--- config.mk ---
export PLATFORM = ihp-sg13g2
export DESIGN_NAME = pid_seq_ctrl_flat
export DESIGN_NICKNAME = d
export VERILOG_FILES = /design/src/rtl/pid_seq_ctrl_pkg.sv /design/src/rtl/pid_seq_ctrl_if.sv /design/src/rtl/pid_cfg_bank.sv /design/src/rtl/pid_seq_ctrl.sv /design/src/flat_wrapper.sv
export SDC_FILE = /design/constraint.sdc
export NUM_CORES = 1
export LEC_CHECK = 0
export BUFFER_PORTS_ARGS = -buffer_cell sg13g2_buf_2
export CAP_MARGIN = 0
export CORE_MARGIN = 20
export CORE_UTILIZATION = 31
export CTS_CLUSTER_SIZE = 4
export DETAILED_ROUTE_END_ITERATION = 6
export GPL_TIMING_DRIVEN = 0
export PLACE_DENSITY = 0.58
export SYNTH_ARGS = -nofsm -noshare
export SYNTH_HDL_FRONTEND = slang
export SYNTH_SLANG_ARGS = --single-unit
--- constraint.sdc ---
create_clock -name i_clkp -period 4.1 [get_ports i_clkp]
set_input_delay 1.025 -clock i_clkp [delete_from_list [all_inputs] [get_ports i_clkp]]
set_output_delay 1.025 -clock i_clkp [all_outputs]
set_load 0.05 [all_outputs]
--- src/rtl/pid_seq_ctrl_pkg.sv ---
// Shared definitions for the PID_16 configuration/sequencing controller:
// state encoding, host register map and the default core latency.
package pid_seq_ctrl_pkg;

  typedef enum logic [1:0] {
    ST_OFF  = 2'd0,
    ST_FILL = 2'd1,
    ST_RUN  = 2'd2,
    ST_HOLD = 2'd3
  } state_e;

  localparam logic [2:0] A_RT    = 3'd0;
  localparam logic [2:0] A_K0    = 3'd1;
  localparam logic [2:0] A_K1    = 3'd2;
  localparam logic [2:0] A_K2    = 3'd3;
  localparam logic [2:0] A_SHIFT = 3'd4;
  localparam logic [2:0] A_MIN   = 3'd5;
  localparam logic [2:0] A_MAX   = 3'd6;
  localparam logic [2:0] A_DIV   = 3'd7;

  localparam int LAT_DEF = 12;

endpackage

--- src/rtl/pid_seq_ctrl_if.sv ---
// Host register bus: one-word-per-cycle shadow writes plus a commit pulse.
interface pid_seq_ctrl_if;
  logic        i_wr_en;
  logic [2:0]  i_wr_addr;
  logic [31:0] i_wr_data;
  logic        i_commit;

  modport master (output i_wr_en, i_wr_addr, i_wr_data, i_commit);
  modport slave  (input  i_wr_en, i_wr_addr, i_wr_data, i_commit);
endinterface

--- src/rtl/pid_cfg_bank.sv ---
// Shadow and active PID parameter registers with an atomic, checked commit.
module pid_cfg_bank
  import pid_seq_ctrl_pkg::*;
#(
  parameter int WIDTH = 16,
  parameter int SHIFT = 5,
  parameter int CNTW  = 16
) (
  input  logic               i_clkp,
  input  logic               i_rstn,
  input  logic               i_wr_en,
  input  logic [2:0]         i_wr_addr,
  input  logic [31:0]        i_wr_data,
  input  logic               i_commit,
  output logic [WIDTH-1:0]   o_rt,
  output logic [WIDTH-1:0]   o_k0,
  output logic [WIDTH-1:0]   o_k1,
  output logic [WIDTH-1:0]   o_k2,
  output logic [SHIFT-1:0]   o_shift,
  output logic [2*WIDTH-1:0] o_min,
  output logic [2*WIDTH-1:0] o_max,
  output logic [CNTW-1:0]    o_div,
  output logic               o_cfg_err
);

  logic [WIDTH-1:0]   sh_rt_q, sh_k0_q, sh_k1_q, sh_k2_q;
  logic [SHIFT-1:0]   sh_shift_q;
  logic [2*WIDTH-1:0] sh_min_q, sh_max_q;
  logic [CNTW-1:0]    sh_div_q;
  logic               err_q;
  logic               commit_ok;

  // Both-zero limits mean "unclamped" and are always accepted.
  assign commit_ok = !(($signed(sh_min_q) >= $signed(sh_max_q)) &&
                       !((sh_min_q == '0) && (sh_max_q == '0)));

  always_ff @(posedge i_clkp or negedge i_rstn) begin
    if (!i_rstn) begin
      sh_rt_q <= '0; sh_k0_q <= '0; sh_k1_q <= '0; sh_k2_q <= '0;
      sh_shift_q <= '0; sh_min_q <= '0; sh_max_q <= '0; sh_div_q <= '0;
    end else if (i_wr_en) begin
      case (i_wr_addr)
        A_RT:    sh_rt_q    <= i_wr_data[WIDTH-1:0];
        A_K0:    sh_k0_q    <= i_wr_data[WIDTH-1:0];
        A_K1:    sh_k1_q    <= i_wr_data[WIDTH-1:0];
        A_K2:    sh_k2_q    <= i_wr_data[WIDTH-1:0];
        A_SHIFT: sh_shift_q <= i_wr_data[SHIFT-1:0];
        A_MIN:   sh_min_q   <= i_wr_data[2*WIDTH-1:0];
        A_MAX:   sh_max_q   <= i_wr_data[2*WIDTH-1:0];
        default: sh_div_q   <= i_wr_data[CNTW-1:0];
      endcase
    end
  end

  // Commit reads the pre-edge shadow, so a same-cycle write is not included.
  always_ff @(posedge i_clkp or negedge i_rstn) begin
    if (!i_rstn) begin
      o_rt <= '0; o_k0 <= '0; o_k1 <= '0; o_k2 <= '0;
      o_shift <= '0; o_min <= '0; o_max <= '0; o_div <= '0;
      err_q <= 1'b0;
    end else if (i_commit) begin
      if (commit_ok) begin
        o_rt <= sh_rt_q; o_k0 <= sh_k0_q; o_k1 <= sh_k1_q; o_k2 <= sh_k2_q;
        o_shift <= sh_shift_q; o_min <= sh_min_q; o_max <= sh_max_q;
        o_div <= sh_div_q;
        err_q <= 1'b0;
      end else begin
        err_q <= 1'b1;
      end
    end
  end

  assign o_cfg_err = err_q;

endmodule

--- src/rtl/pid_seq_ctrl.sv ---
// PID_16 sequencer: OFF/FILL/RUN/HOLD control, core reset, output republish
// with a decimated valid strobe. Parameter storage lives in pid_cfg_bank.
module pid_seq_ctrl
  import pid_seq_ctrl_pkg::*;
#(
  parameter int WIDTH = 16,
  parameter int SHIFT = 5,
  parameter int LAT   = LAT_DEF,
  parameter int CNTW  = 16
) (
  input  logic               i_clkp,
  input  logic               i_rstn,
  input  logic               i_enable,
  input  logic               i_hold,
  pid_seq_ctrl_if.slave      host,
  input  logic [2*WIDTH-1:0] i_ut,
  output logic               o_pid_rstn,
  output logic [WIDTH-1:0]   o_rt,
  output logic [WIDTH-1:0]   o_k0,
  output logic [WIDTH-1:0]   o_k1,
  output logic [WIDTH-1:0]   o_k2,
  output logic [SHIFT-1:0]   o_shift,
  output logic [2*WIDTH-1:0] o_min,
  output logic [2*WIDTH-1:0] o_max,
  output logic [2*WIDTH-1:0] o_ut,
  output logic               o_ut_valid,
  output logic [1:0]         o_state,
  output logic               o_cfg_err
);

  logic [WIDTH-1:0] k0_act, k1_act, k2_act;
  logic [CNTW-1:0]  div_act;

  pid_cfg_bank #(.WIDTH(WIDTH), .SHIFT(SHIFT), .CNTW(CNTW)) u_cfg (
    .i_clkp    (i_clkp),
    .i_rstn    (i_rstn),
    .i_wr_en   (host.i_wr_en),
    .i_wr_addr (host.i_wr_addr),
    .i_wr_data (host.i_wr_data),
    .i_commit  (host.i_commit),
    .o_rt      (o_rt),
    .o_k0      (k0_act),
    .o_k1      (k1_act),
    .o_k2      (k2_act),
    .o_shift   (o_shift),
    .o_min     (o_min),
    .o_max     (o_max),
    .o_div     (div_act),
    .o_cfg_err (o_cfg_err)
  );

  state_e             state_q, state_d;
  logic               off_seen_q, off_seen_d;
  logic [CNTW-1:0]    fill_cnt_q, fill_cnt_d;
  logic [CNTW-1:0]    dec_cnt_q, dec_cnt_d;
  logic [2*WIDTH-1:0] ut_q, ut_d;
  logic               vld_q, vld_d;
  logic               pid_rstn_q;

  always_ff @(posedge i_clkp or negedge i_rstn) begin
    if (!i_rstn) begin
      state_q    <= ST_OFF;
      off_seen_q <= 1'b0;
      fill_cnt_q <= '0;
      dec_cnt_q  <= '0;
      ut_q       <= '0;
      vld_q      <= 1'b0;
      pid_rstn_q <= 1'b0;
    end else begin
      state_q    <= state_d;
      off_seen_q <= off_seen_d;
      fill_cnt_q <= fill_cnt_d;
      dec_cnt_q  <= dec_cnt_d;
      ut_q       <= ut_d;
      vld_q      <= vld_d;
      pid_rstn_q <= (state_d != ST_OFF);
    end
  end

  always_comb begin
    state_d = state_q;
    case (state_q)
      ST_OFF:  if (i_enable && off_seen_q) state_d = ST_FILL;
      ST_FILL: if (fill_cnt_q == CNTW'(LAT - 1)) state_d = i_hold ? ST_HOLD : ST_RUN;
      ST_RUN:  if (i_hold) state_d = ST_HOLD;
      default: if (!i_hold) state_d = ST_FILL;
    endcase
    if (!i_enable) state_d = ST_OFF;

    // off_seen marks that at least one full OFF cycle has already elapsed.
    off_seen_d = (state_q == ST_OFF) && (state_d == ST_OFF);
    fill_cnt_d = ((state_q == ST_FILL) && (state_d == ST_FILL)) ?
                 fill_cnt_q + CNTW'(1) : '0;

    // Output register is loaded per next state so o_ut/o_ut_valid align with o_state.
    ut_d      = ut_q;
    vld_d     = 1'b0;
    dec_cnt_d = dec_cnt_q;
    case (state_d)
      ST_OFF: ut_d = '0;
      ST_RUN: begin
        ut_d = i_ut;
        if ((state_q != ST_RUN) || (dec_cnt_q == '0)) begin
          vld_d     = 1'b1;
          dec_cnt_d = div_act;
        end else begin
          dec_cnt_d = dec_cnt_q - CNTW'(1);
        end
      end
      default: ;
    endcase
  end

  assign o_pid_rstn = pid_rstn_q;
  assign o_ut       = ut_q;
  assign o_ut_valid = vld_q;
  assign o_state    = state_q;
  // Zero gains in HOLD stop the incremental accumulator without resetting it.
  assign o_k0 = (state_q == ST_HOLD) ? '0 : k0_act;
  assign o_k1 = (state_q == ST_HOLD) ? '0 : k1_act;
  assign o_k2 = (state_q == ST_HOLD) ? '0 : k2_act;

endmodule

--- src/flat_wrapper.sv ---
// flat-port wrapper written by rule: the top's interface ports become plain ports
module pid_seq_ctrl_flat import pid_seq_ctrl_pkg::*;
#(
  parameter int WIDTH = 16,
  parameter int SHIFT = 5,
  parameter int LAT   = LAT_DEF,
  parameter int CNTW  = 16
)
  (i_clkp, i_rstn, i_enable, i_hold, i_ut, o_pid_rstn, o_rt, o_k0, o_k1, o_k2, o_shift, o_min, o_max, o_ut, o_ut_valid, o_state, o_cfg_err, host_i_wr_en, host_i_wr_addr, host_i_wr_data, host_i_commit);
  pid_seq_ctrl_if host_i ();
  input  logic i_clkp;
  input  logic i_rstn;
  input  logic i_enable;
  input  logic i_hold;
  input  logic [2*WIDTH-1:0] i_ut;
  output logic o_pid_rstn;
  output logic [WIDTH-1:0] o_rt;
  output logic [WIDTH-1:0] o_k0;
  output logic [WIDTH-1:0] o_k1;
  output logic [WIDTH-1:0] o_k2;
  output logic [SHIFT-1:0] o_shift;
  output logic [2*WIDTH-1:0] o_min;
  output logic [2*WIDTH-1:0] o_max;
  output logic [2*WIDTH-1:0] o_ut;
  output logic o_ut_valid;
  output logic [1:0] o_state;
  output logic o_cfg_err;
  input wire logic [$bits(host_i.i_wr_en)-1:0] host_i_wr_en;
  input wire logic [$bits(host_i.i_wr_addr)-1:0] host_i_wr_addr;
  input wire logic [$bits(host_i.i_wr_data)-1:0] host_i_wr_data;
  input wire logic [$bits(host_i.i_commit)-1:0] host_i_commit;
  assign host_i.i_wr_en = host_i_wr_en;
  assign host_i.i_wr_addr = host_i_wr_addr;
  assign host_i.i_wr_data = host_i_wr_data;
  assign host_i.i_commit = host_i_commit;
  pid_seq_ctrl #(.WIDTH(WIDTH), .SHIFT(SHIFT), .LAT(LAT), .CNTW(CNTW)) u_core (.i_clkp(i_clkp), .i_rstn(i_rstn), .i_enable(i_enable), .i_hold(i_hold), .host(host_i), .i_ut(i_ut), .o_pid_rstn(o_pid_rstn), .o_rt(o_rt), .o_k0(o_k0), .o_k1(o_k1), .o_k2(o_k2), .o_shift(o_shift), .o_min(o_min), .o_max(o_max), .o_ut(o_ut), .o_ut_valid(o_ut_valid), .o_state(o_state), .o_cfg_err(o_cfg_err));
endmodule
==> results of run 1 <==
[power groups by stage]
stage	registers, mW	logic, mW	clock network (mW)
final	6.72	3.74	5.45
after global routing	6.81	3.97	5.66
after CTS	6.74	3.80	5.49
after detailed placement	6.76	3.79	0
after global placement	6.82	3.66	0
after floorplan	7.28	2.05	0
[sequential cells by signal (all words and copies together), names as in the netlist, 2 cells and up]
| register | cells |
|---|---|
| u_core.u_cfg.sh_k2_q | 16 |
| u_core.u_cfg.o_k0 | 16 |
| u_core.u_cfg.o_k1 | 16 |
| u_core.u_cfg.o_div | 16 |
| u_core.u_cfg.o_min | 32 |
| u_core.u_cfg.sh_k1_q | 16 |
| u_core.u_cfg.o_k2 | 16 |
| u_core.u_cfg.sh_min_q | 32 |
| u_core.u_cfg.sh_max_q | 32 |
| u_core.u_cfg.o_max | 32 |
| u_core.u_cfg.o_rt | 16 |
| u_core.u_cfg.sh_rt_q | 16 |
| u_core.fill_cnt_q | 16 |
| u_core.dec_cnt_q | 16 |
| u_core.u_cfg.o_shift | 5 |
| u_core.o_ut | 32 |
| u_core.u_cfg.sh_k0_q | 16 |
| u_core.o_state | 2 |
| u_core.u_cfg.sh_shift_q | 5 |
| u_core.u_cfg.sh_div_q | 16 |
[cell usage after synthesis (all sizes together)]
cell,number,area [µm²]
inv,61,333.8
nand2,28,203.2
and3,3,38.10
o21ai,48,435.5
nand4,15,163.3
or2,3,27.22
nand2b,24,217.7
a21o,5,63.50
mux2,286,5191
xor2,19,275.8
a22oi,41,444.8
a21oi,25,237.7
nor2,43,319.3
buf,99,1540
a221oi,9,130.6
nor4,27,315.7
nand3,19,172.4
and2,54,489.9
nor3,12,116.1
dfrbpq,368,18030
or3,3,39.92
and4,3,45.36
nor2b,23,212.3
or4,1,14.52
xnor2,12,174.2
[worst paths after layout]
path	startpoint	end	slack, ns	depth (start not counted)
max in group asynchronous	i_rstn	u_core.u_cfg.o_min[10]	1.74	7
min in group asynchronous	i_rstn	u_core.fill_cnt_q[9]	1.42	3
worst min-delay path	u_core.dec_cnt_q[15]	u_core.dec_cnt_q[15]	0.29	2
worst max register to register	u_core.u_cfg.sh_min_q[29]	u_core.u_cfg.o_rt[1]	0.98	13
worst max-delay path	u_core.u_cfg.sh_min_q[29]	u_core.u_cfg.o_rt[1]	0.98	13
worst min register to register	u_core.dec_cnt_q[15]	u_core.dec_cnt_q[15]	0.29	2
[critical path: stages, from the launching register on]
cell and delay, ns:
dfrbpq_1 0.23, nor2b_2 0.13, nor4_1 0.18, nand4_1 0.27, a221oi_1 0.24, inv_2 0.07
and4_1 0.10, a221oi_1 0.16, buf_8 0.16, buf_16 0.08, buf_1 0.57, buf_16 0.22
buf_1 0.33, mux2_1 0.24
[final cells by class]
cell class / count / area (µm²) / share of cell area [%]
diodes: 1 / 5.443 / 0.01463
plain buffers: 99 / 1540 / 4.142
flip-flops and latches: 368 / 18030 / 48.47
inverters: 61 / 333.9 / 0.8976
repair buffers: 334 / 2830 / 7.610
multi-input cells: 703 / 9330 / 25.08
clock buffers: 113 / 5126 / 13.78
[cell families (layout without fill, tap and decap cells)]
logic type | count (synthesis) | in the layout | share of synthesized area, %
XOR/XNOR | 31 | 31 | 1.539
AND/OR/NAND/NOR | 258 | 258 | 8.125
other | 0 | 1 | 0
flip-flops | 368 | 368 | 61.68
multiplexers | 286 | 286 | 17.76
buffers and inverters | 160 | 607 | 6.412
AO/OA/AOI/OAI | 128 | 128 | 4.489
[routing by layer]
metal	routed length (µm)	vias to the layer above
Metal1	-	5482
Metal2	34160	5073
Metal3	33570	125
Metal4	695	0
Metal5	0	-
==> metrics, run 1 <==
Worst-Margin Slew=between 0.7 and 0.8 ns; vias in the first global route=~12,000; gr usage total=~7.4%; Clock transition at path regs=0.02 ns; Vias per Instance=approximately 6.4; die area=about 120,000 µm²; Yosys warning count=1; IO buf count=224; Area growth, synth to finish=27.24%; Sw Share=24.81%; share of cells above drive strength 1=a little under a quarter; Antenna Nets Post-Route=0; largest net degree at the start of global routing=17; worst skew pair latency=around 0.34 ns; post-synthesis cell type count=38; Initial Utilization=a little under a third; most common cell after layout, fill and taps aside=dfrbpq_1; # clock sinks=368; Mean Syn Cell Area=23.75 µm²; Slew headroom=69.57%; P_int=approximately 12 mW; register area share after synthesis=61.68%; period utilization=76.13%; FF+latch count, synth=368; fin cells=around 1,700; HP Class=reg2reg; routed len/inst=approximately 41 µm; Filler Cells Inserted=5,389; critical path class=reg2reg; cts bufs inserted=approximately 110; Layout Skew=between 0.015 and 0.02 ns; max-fanout violation count=1; Final #Nets=around 1,700; H-Tree Depth=4; setup ws final=a little under 1 ns; GRT Metal4 Usage=0.03138%; Hold-fix buffers, CTS=0; Logic pwr share=23.5%; PwrDens=427.9 nW/µm²; commonest non-fill, non-tap cells in the layout=368 x dfrbpq_1, 285 x mux2_1, 242 x buf_2; via count=between 10,000 and 15,000; first-pass GRT wire length=about 100,000 µm; Net Switching=about 3.9 mW; Final setup viols=0; Clock power frac=between 30% and 40%; Synthesized Nets=around 1,300; Place WS=between 0.8 and 0.9 ns; violated checks=max-fanout violations; Cells after DPL=around 1,600; io pins=approximately 240; FMAX=~320 MHz; setup tns final=0 ns; Worst Setup End Kind=flip-flop; DR iter-0 viols=approximately 390; CTS max path bufs=3; die boundary height=between 300 and 400 µm; Hold WS=around 0.29 ns; layer with the highest usage=Metal2; initial antenna violation count=0; Post-Syn Instances=about 1,200; RSZ-0062 raised after global routing=false; Crit Path Max Fanout=8; WP data required=approximately 4.3 ns; post-CTS resize count=0; setup bufs post-CTS=0; FP Rows=80; dpl hpwl=roughly 50,000 µm; Core Region=slightly above 90,000 µm²; Metal3 Usage GRT=a little over an eighth; Pwr Total=about 16 mW; status=finished, violations left; CTS Root Cell=buf_16; # Taps=0; WL final=68,420 µm; post-route cell area=between 30,000 and 40,000 µm²; Max VDD drop=0.006137 V; DRC=0; Placer Congestion=~0.56; cell area after synthesis=between 20,000 and 30,000 µm²; GRT Residual Overflow=0; drt pass-1 iters=4; sequential share of power=42.2%; CTS tree=done; WP data arrival=3.33 ns; Final Hold Viols=0; Finished Core Util=40.10%; Die X=about 350 µm; Final Critical Period=between 3 and 4 ns; max-cap viol count=0; Critical Path Source Type=flip-flop; routing usage on Metal2=16.76%; placed cell areas=approximately 32,000 µm²; Slew Limit Fails=0; Leak=3819 nW
(Power assumes the default switching activity.)
==> run 2: changes to the inputs <==
--- a/config.mk
+++ b/config.mk
@@ -12,7 +12,7 @@
 export CTS_CLUSTER_SIZE = 4
 export DETAILED_ROUTE_END_ITERATION = 6
 export GPL_TIMING_DRIVEN = 0
-export PLACE_DENSITY = 0.58
+export PLACE_DENSITY = 0.6
 export SYNTH_ARGS = -nofsm -noshare
 export SYNTH_HDL_FRONTEND = slang
 export SYNTH_SLANG_ARGS = --single-unit
==> constraint.sdc (replaced) <==
create_clock -name i_clkp -period 2.5 [get_ports i_clkp]
set_input_delay 0.625 -clock i_clkp [delete_from_list [all_inputs] [get_ports i_clkp]]
set_output_delay 0.625 -clock i_clkp [all_outputs]
set_load 0.05 [all_outputs]
==> metrics, run 2 (synthesis gave the netlist of run 1 again) <==
Net Switching=roughly 6.4 mW; # clock sinks=roughly 370; reg-to-reg startpoint=u_core.u_cfg.sh_min_q[26]; FMAX=approximately 430 MHz; area of the multi-input gates=slightly above 9000 µm²; Crit Path Max Fanout=8; CTS tree=done; Cells after DPL=around 1,600; P_int=19.60 mW; HP Class=reg2reg; GRT Residual Overflow=0; worst skew pair latency=0.34 ns; fin cells=between 1,500 and 2,000; share of cells above drive strength 1=24.73%; dpl hpwl=50,940 µm; violated checks=max-fanout violations; cts bufs inserted=around 110; die boundary height=347.1 µm; WP data required=about 2.7 ns; DRT Metal2 WL=between 30,000 and 40,000 µm; Filler Cells Inserted=roughly 5,400; WL final=approximately 68,000 µm; die area=between 100,000 and 150,000 µm²; Metal4 Wirelength=~830 µm; Logic pwr share=around a quarter; Critical Path Source Type=flip-flop; sequential share of power=42.3%; commonest non-fill, non-tap cells in the layout=368 x dfrbpq_1, 285 x mux2_1, 251 x buf_2; max-cap viol count=0; critical path class=reg2reg; Vias per Instance=6.403; io pins=243; RSZ-0062 raised after global routing=false; WP data arrival=2.55 ns; CTS max path bufs=3; Leak=roughly 3800 nW; gr usage total=roughly 7.3%; status=finished, violations left; worst setup path end=u_core.u_cfg.o_k0[15]; Die X=347.1 µm; Clock transition at path regs=0.02 ns; Initial Utilization=31.52%; Worst-Margin Slew=~0.48 ns; Layout Skew=0.01301 ns; vias in the first global route=11,752; Antenna Nets Post-Route=0; FP Rows=80; r2r worst-path depth=14; largest net degree at the start of global routing=17; FF-to-FF End=u_core.u_cfg.o_k0[15]; period utilization=a little over 90%; DR WL Metal3=roughly 32,000 µm; Placer Congestion=0.5576; drt pass-1 iters=4; r2r setup slk=roughly 0.17 ns; first-pass GRT wire length=between 90,000 and 100,000 µm; antenna fix cells=0; Area growth, synth to finish=27.45%; most common cell after layout, fill and taps aside=dfrbpq_1; Final Hold Viols=0; Max VDD drop=between 0.007 and 0.008 V; Slew headroom=between 80 and 90%; Final Critical Period=around 2.3 ns; # Taps=0; Clock power frac=approximately a third; initial antenna violation count=2; H-Tree Depth=4; Sw Share=approximately 25%; routed len/inst=a little over 40 µm; max-fanout violation count=1; Final #Nets=approximately 1,700; IO buf count=224; Slew Limit Fails=0; CTS Root Cell=buf_16; Core Region=around 93,000 µm²; PwrDens=699.3 nW/µm²; Hold-fix buffers, CTS=0; Final setup viols=0; DRC=0; crit path from=u_core.u_cfg.sh_min_q[26]; FF/Latch Area=roughly 18,000 µm²; via count=approximately 11,000; Worst Setup End Kind=flip-flop; DR iter-0 viols=461; Finished Core Util=about two fifths
[run 2: cell count changes in the layout (fill, tap and decap cells not counted)]
| cell | change |
|---|---|
| antennanp | -1 |
| buf_4 | +4 |
| buf_8 | +1 |
| nor3_1 | -1 |
| nor3_2 | +1 |
| buf_2 | +9 |
| buf_1 | -14 |
[run 2: critical path: stages (launching register included)]
cell      delay [ns]
dfrbpq_1        0.19
buf_16          0.09
xor2_1          0.10
nor4_2          0.16
nand4_1         0.14
buf_4           0.12
a221oi_1        0.18
inv_2           0.07
and4_1          0.10
a221oi_1        0.17
buf_8           0.15
buf_2           0.12
buf_16          0.10
buf_1           0.27
mux2_1          0.23
[run 2: worst min path at each step]
stage / slack (ns) / depth (start not counted) / endpoint / startpoint
global placement: 0.28 / 2 / u_core.dec_cnt_q[15] / u_core.dec_cnt_q[15]
global route: 0.31 / 1 / u_core.u_cfg.o_div[9] / u_core.u_cfg.sh_div_q[9]
detailed placement: 0.28 / 2 / u_core.dec_cnt_q[15] / u_core.dec_cnt_q[15]
CTS: 0.29 / 2 / u_core.dec_cnt_q[15] / u_core.dec_cnt_q[15]
finish: 0.29 / 2 / u_core.dec_cnt_q[15] / u_core.dec_cnt_q[15]
floorplan: 0.27 / 2 / u_core.dec_cnt_q[15] / u_core.u_cfg.o_div[15]
[run 2: repair_timing]
action | in CTS | in global routing
gates resized for setup | 12 | 6
setup buffers | 1 | 1
pin swaps | 2 | 1
setup endpoints to repair | 88 | 67
[run 2: stage by stage]
step / TNS (ns) / hold WS (ns) / setup WS, ns / power (mW) / instance area (µm²)
2_1_floorplan: 0 / 0.2660 / 0.8460 / 15.30 / 29230
3_3_place_gp: -1007.23 / 0.2848 / -3.107 / 17.20 / 31260
3_5_place_dp: -43.04 / 0.2838 / -0.6682 / 17.26 / 32050
4_1_cts: 0 / 0.2901 / 0.008280 / 26.22 / 37210
5_1_grt: 0 / 0.3083 / 0.01949 / 26.91 / 37260
6_report: 0 / 0.2937 / 0.1665 / 26.05 / 37260
[run 2: layout make-up]
| cell class | instances | share of cell area (%) |
|---|---|---|
| clock buffer | 113 | 13.76 |
| multi-input combinational | 703 | 25.06 |
| buffer | 99 | 4.135 |
| timing repair buffer | 334 | 7.763 |
| sequential | 368 | 48.39 |
| inverter | 61 | 0.8961 |
[run 2: power groups by stage]
stage | combinational [mW] | clock, mW | sequential (mW)
after floorplan | 3.37 | 0 | 11.9
after CTS | 6.18 | 9.00 | 11.0
after global routing | 6.48 | 9.26 | 11.2
after global placement | 6.00 | 0 | 11.2
after detailed placement | 6.18 | 0 | 11.1
final | 6.09 | 8.94 | 11.0
[run 2: metal layers]
layer   track usage, %  vias to the layer above  part of all wire (%)
Metal1               -                     5482                     -
Metal2           17.15                     5134                    51
Metal3           12.58                      129                    48
Metal4               0                        0                   1.2
Metal5               0                        -                     0
==> run 3: changes to the inputs <==
--- a/config.mk
+++ b/config.mk
@@ -7,12 +7,14 @@
 export LEC_CHECK = 0
 export BUFFER_PORTS_ARGS = -buffer_cell sg13g2_buf_2
 export CAP_MARGIN = 0
+export CELL_PAD_IN_SITES_DETAIL_PLACEMENT = 0
+export CELL_PAD_IN_SITES_GLOBAL_PLACEMENT = 2
 export CORE_MARGIN = 20
 export CORE_UTILIZATION = 31
 export CTS_CLUSTER_SIZE = 4
 export DETAILED_ROUTE_END_ITERATION = 6
 export GPL_TIMING_DRIVEN = 0
-export PLACE_DENSITY = 0.6
+export PLACE_DENSITY = 0.75
 export SYNTH_ARGS = -nofsm -noshare
 export SYNTH_HDL_FRONTEND = slang
 export SYNTH_SLANG_ARGS = --single-unit
==> metrics, run 3 (synthesis gave the netlist of run 1 again) <==
r2r worst-path depth=14; WP data required=between 2 and 3 ns; first-pass GRT wire length=a little under 100,000 µm; Crit Path Max Fanout=8; cts bufs inserted=between 100 and 150; Clock transition at path regs=roughly 0.020 ns; HP Class=reg2reg; DRC=0; commonest non-fill, non-tap cells in the layout=368 x dfrbpq_1, 285 x mux2_1, 252 x buf_2; worst path bufs/invs=7; Layout Skew=between 0.01 and 0.015 ns; Worst Setup End Kind=flip-flop; Final Hold Viols=0; WP data arrival=2.56 ns; WL final=between 60,000 and 70,000 µm; RSZ-0062 raised after global routing=false; CTS Root Cell=buf_16; # clock sinks=about 370; largest net degree at the start of global routing=17; violated checks=max-fanout violations; gr usage total=approximately 7.3%; Placer Congestion=between 0.5 and 0.6; Crit path max-delay family=buffers and inverters; Vias per Instance=between 6 and 7; Die X=roughly 350 µm; Area growth, synth to finish=27.36%; vias in the first global route=11,679; PwrDens=between 600 and 700 nW/µm²; Antenna Nets Post-Route=0; Hold Path Depth=2; H-Tree Depth=4; GRT Residual Overflow=0; DR iter-0 viols=between 400 and 500; dpl hpwl=slightly above 50,000 µm; Worst-Margin Slew=around 0.42 ns; setup ws final=0.1563 ns; Final setup viols=0; period utilization=93.75%; via count=around 11,000; Critical Path Source Type=flip-flop; # Taps=0; max-cap viol count=0; Core Region=between 90,000 and 100,000 µm²; Slew headroom=slightly above 80%; io pins=~240; FMAX=426.7 MHz; worst-path cell chain=buf_16, xor2_1, nor4_2, nand4_1, buf_4, nor3_1, nor3_1, a221oi_1, buf_8, buf_16, buf_8, buf_16, buf_2, mux2_1; share of cells above drive strength 1=24.55%; Place WS=-0.7368 ns; antenna fix cells=0; Slew Limit Fails=0; drt pass-1 iters=4; max-fanout violation count=1; CTS tree=done; status=finished, violations left; CP max stage cell=a221oi_1; Leak=3809 nW; worst skew pair latency=~0.34 ns; Pwr Total=26.05 mW; Max VDD drop=slightly above 0.008 V; delay of the slowest cell on the worst path=between 0.2 and 0.25 ns; IO buf count=224; most common cell after layout, fill and taps aside=dfrbpq_1; CP Depth=14; routed len/inst=approximately 40 µm; Hold-fix buffers, CTS=0; Filler Cells Inserted=5,435; die area=120,500 µm²; initial antenna violation count=1; CP most frequent cell=buf_16; Initial Utilization=roughly a third; critical path class=reg2reg; die boundary height=347.1 µm; Final #Nets=between 1,500 and 2,000; CTS max path bufs=3; Final Critical Period=2.344 ns; FP Rows=80
## run 3: changes by cell type in the layout (fill, tap and decap cells not counted)
| cell | delta |
|---|---|
| nor3_1 | +1 |
| nor3_2 | -1 |
| buf_2 | +1 |
| buf_1 | +2 |
| buf_4 | -3 |
## run 3: routing by layer
| layer | track usage, % | vias to the layer above | wire length, µm |
|---|---|---|---|
| Metal2 | 17.22 | 5104 | 34680 |
| Metal1 | - | 5474 | - |
| Metal5 | 0 | - | 0 |
| Metal3 | 12.40 | 114 | 32060 |
| Metal4 | 0 | 0 | 876 |
## run 3: report_power, final
| group | switching [mW] | internal, mW | total [mW] |
|---|---|---|---|
| registers | 0.733 | 10.3 | 11.1 |
| clock network | 2.39 | 6.53 | 8.92 |
| logic | 3.34 | 2.74 | 6.08 |
## run 3: worst reg2reg max path, stage delays in order, from the launching register on
cell and delay, ns:
dfrbpq_1 0.20, buf_16 0.09, xor2_1 0.10, nor4_2 0.17, nand4_1 0.14, buf_4 0.11
nor3_1 0.18, nor3_1 0.09, a221oi_1 0.24, buf_8 0.16, buf_16 0.08, buf_8 0.13
buf_16 0.12, buf_2 0.20, mux2_1 0.21
## run 3: worst paths after layout
path                                      startpoint                        end  slack [ns]
min                             u_core.dec_cnt_q[15]       u_core.dec_cnt_q[15]        0.29
max reg2reg                u_core.u_cfg.sh_min_q[26]       u_core.u_cfg.o_k2[8]        0.16
max in group asynchronous                     i_rstn    u_core.u_cfg.sh_k1_q[2]        0.72
min reg2reg                     u_core.dec_cnt_q[15]       u_core.dec_cnt_q[15]        0.29
min in group asynchronous                     i_rstn  u_core.u_cfg.sh_min_q[18]        0.77
max                        u_core.u_cfg.sh_min_q[26]       u_core.u_cfg.o_k2[8]        0.16
## run 3: area by class of cell
type	instances	area (µm²)	area share, %
inverters	61	333.9	0.8967
plain buffers	99	1540	4.138
repair buffers	334	2872	7.715
multi-input cells	703	9330	25.06
clock buffers	113	5126	13.77
flip-flops and latches	368	18030	48.42
## run 3: metrics by stage
step	hold slack, ns	instances	util (%)	cell area [µm²]	TNS [ns]
2_1_floorplan	0.2660	1231	-	29230	0
3_3_place_gp	0.2847	1455	33.71	31260	-1014.24
3_5_place_dp	0.2824	1562	34.54	32040	-46.44
4_1_cts	0.2722	1677	40.13	37220	0
5_1_grt	0.2751	1678	40.14	37230	0
6_report	0.2882	1678	40.14	37230	0
## run 3: what timing repair did
action                     4_1_cts  5_1_grt
cloned                           0        0
resized for setup                9        3
pin swaps                        2        0
setup endpoints to repair       80       32
setup buffers                    2        0
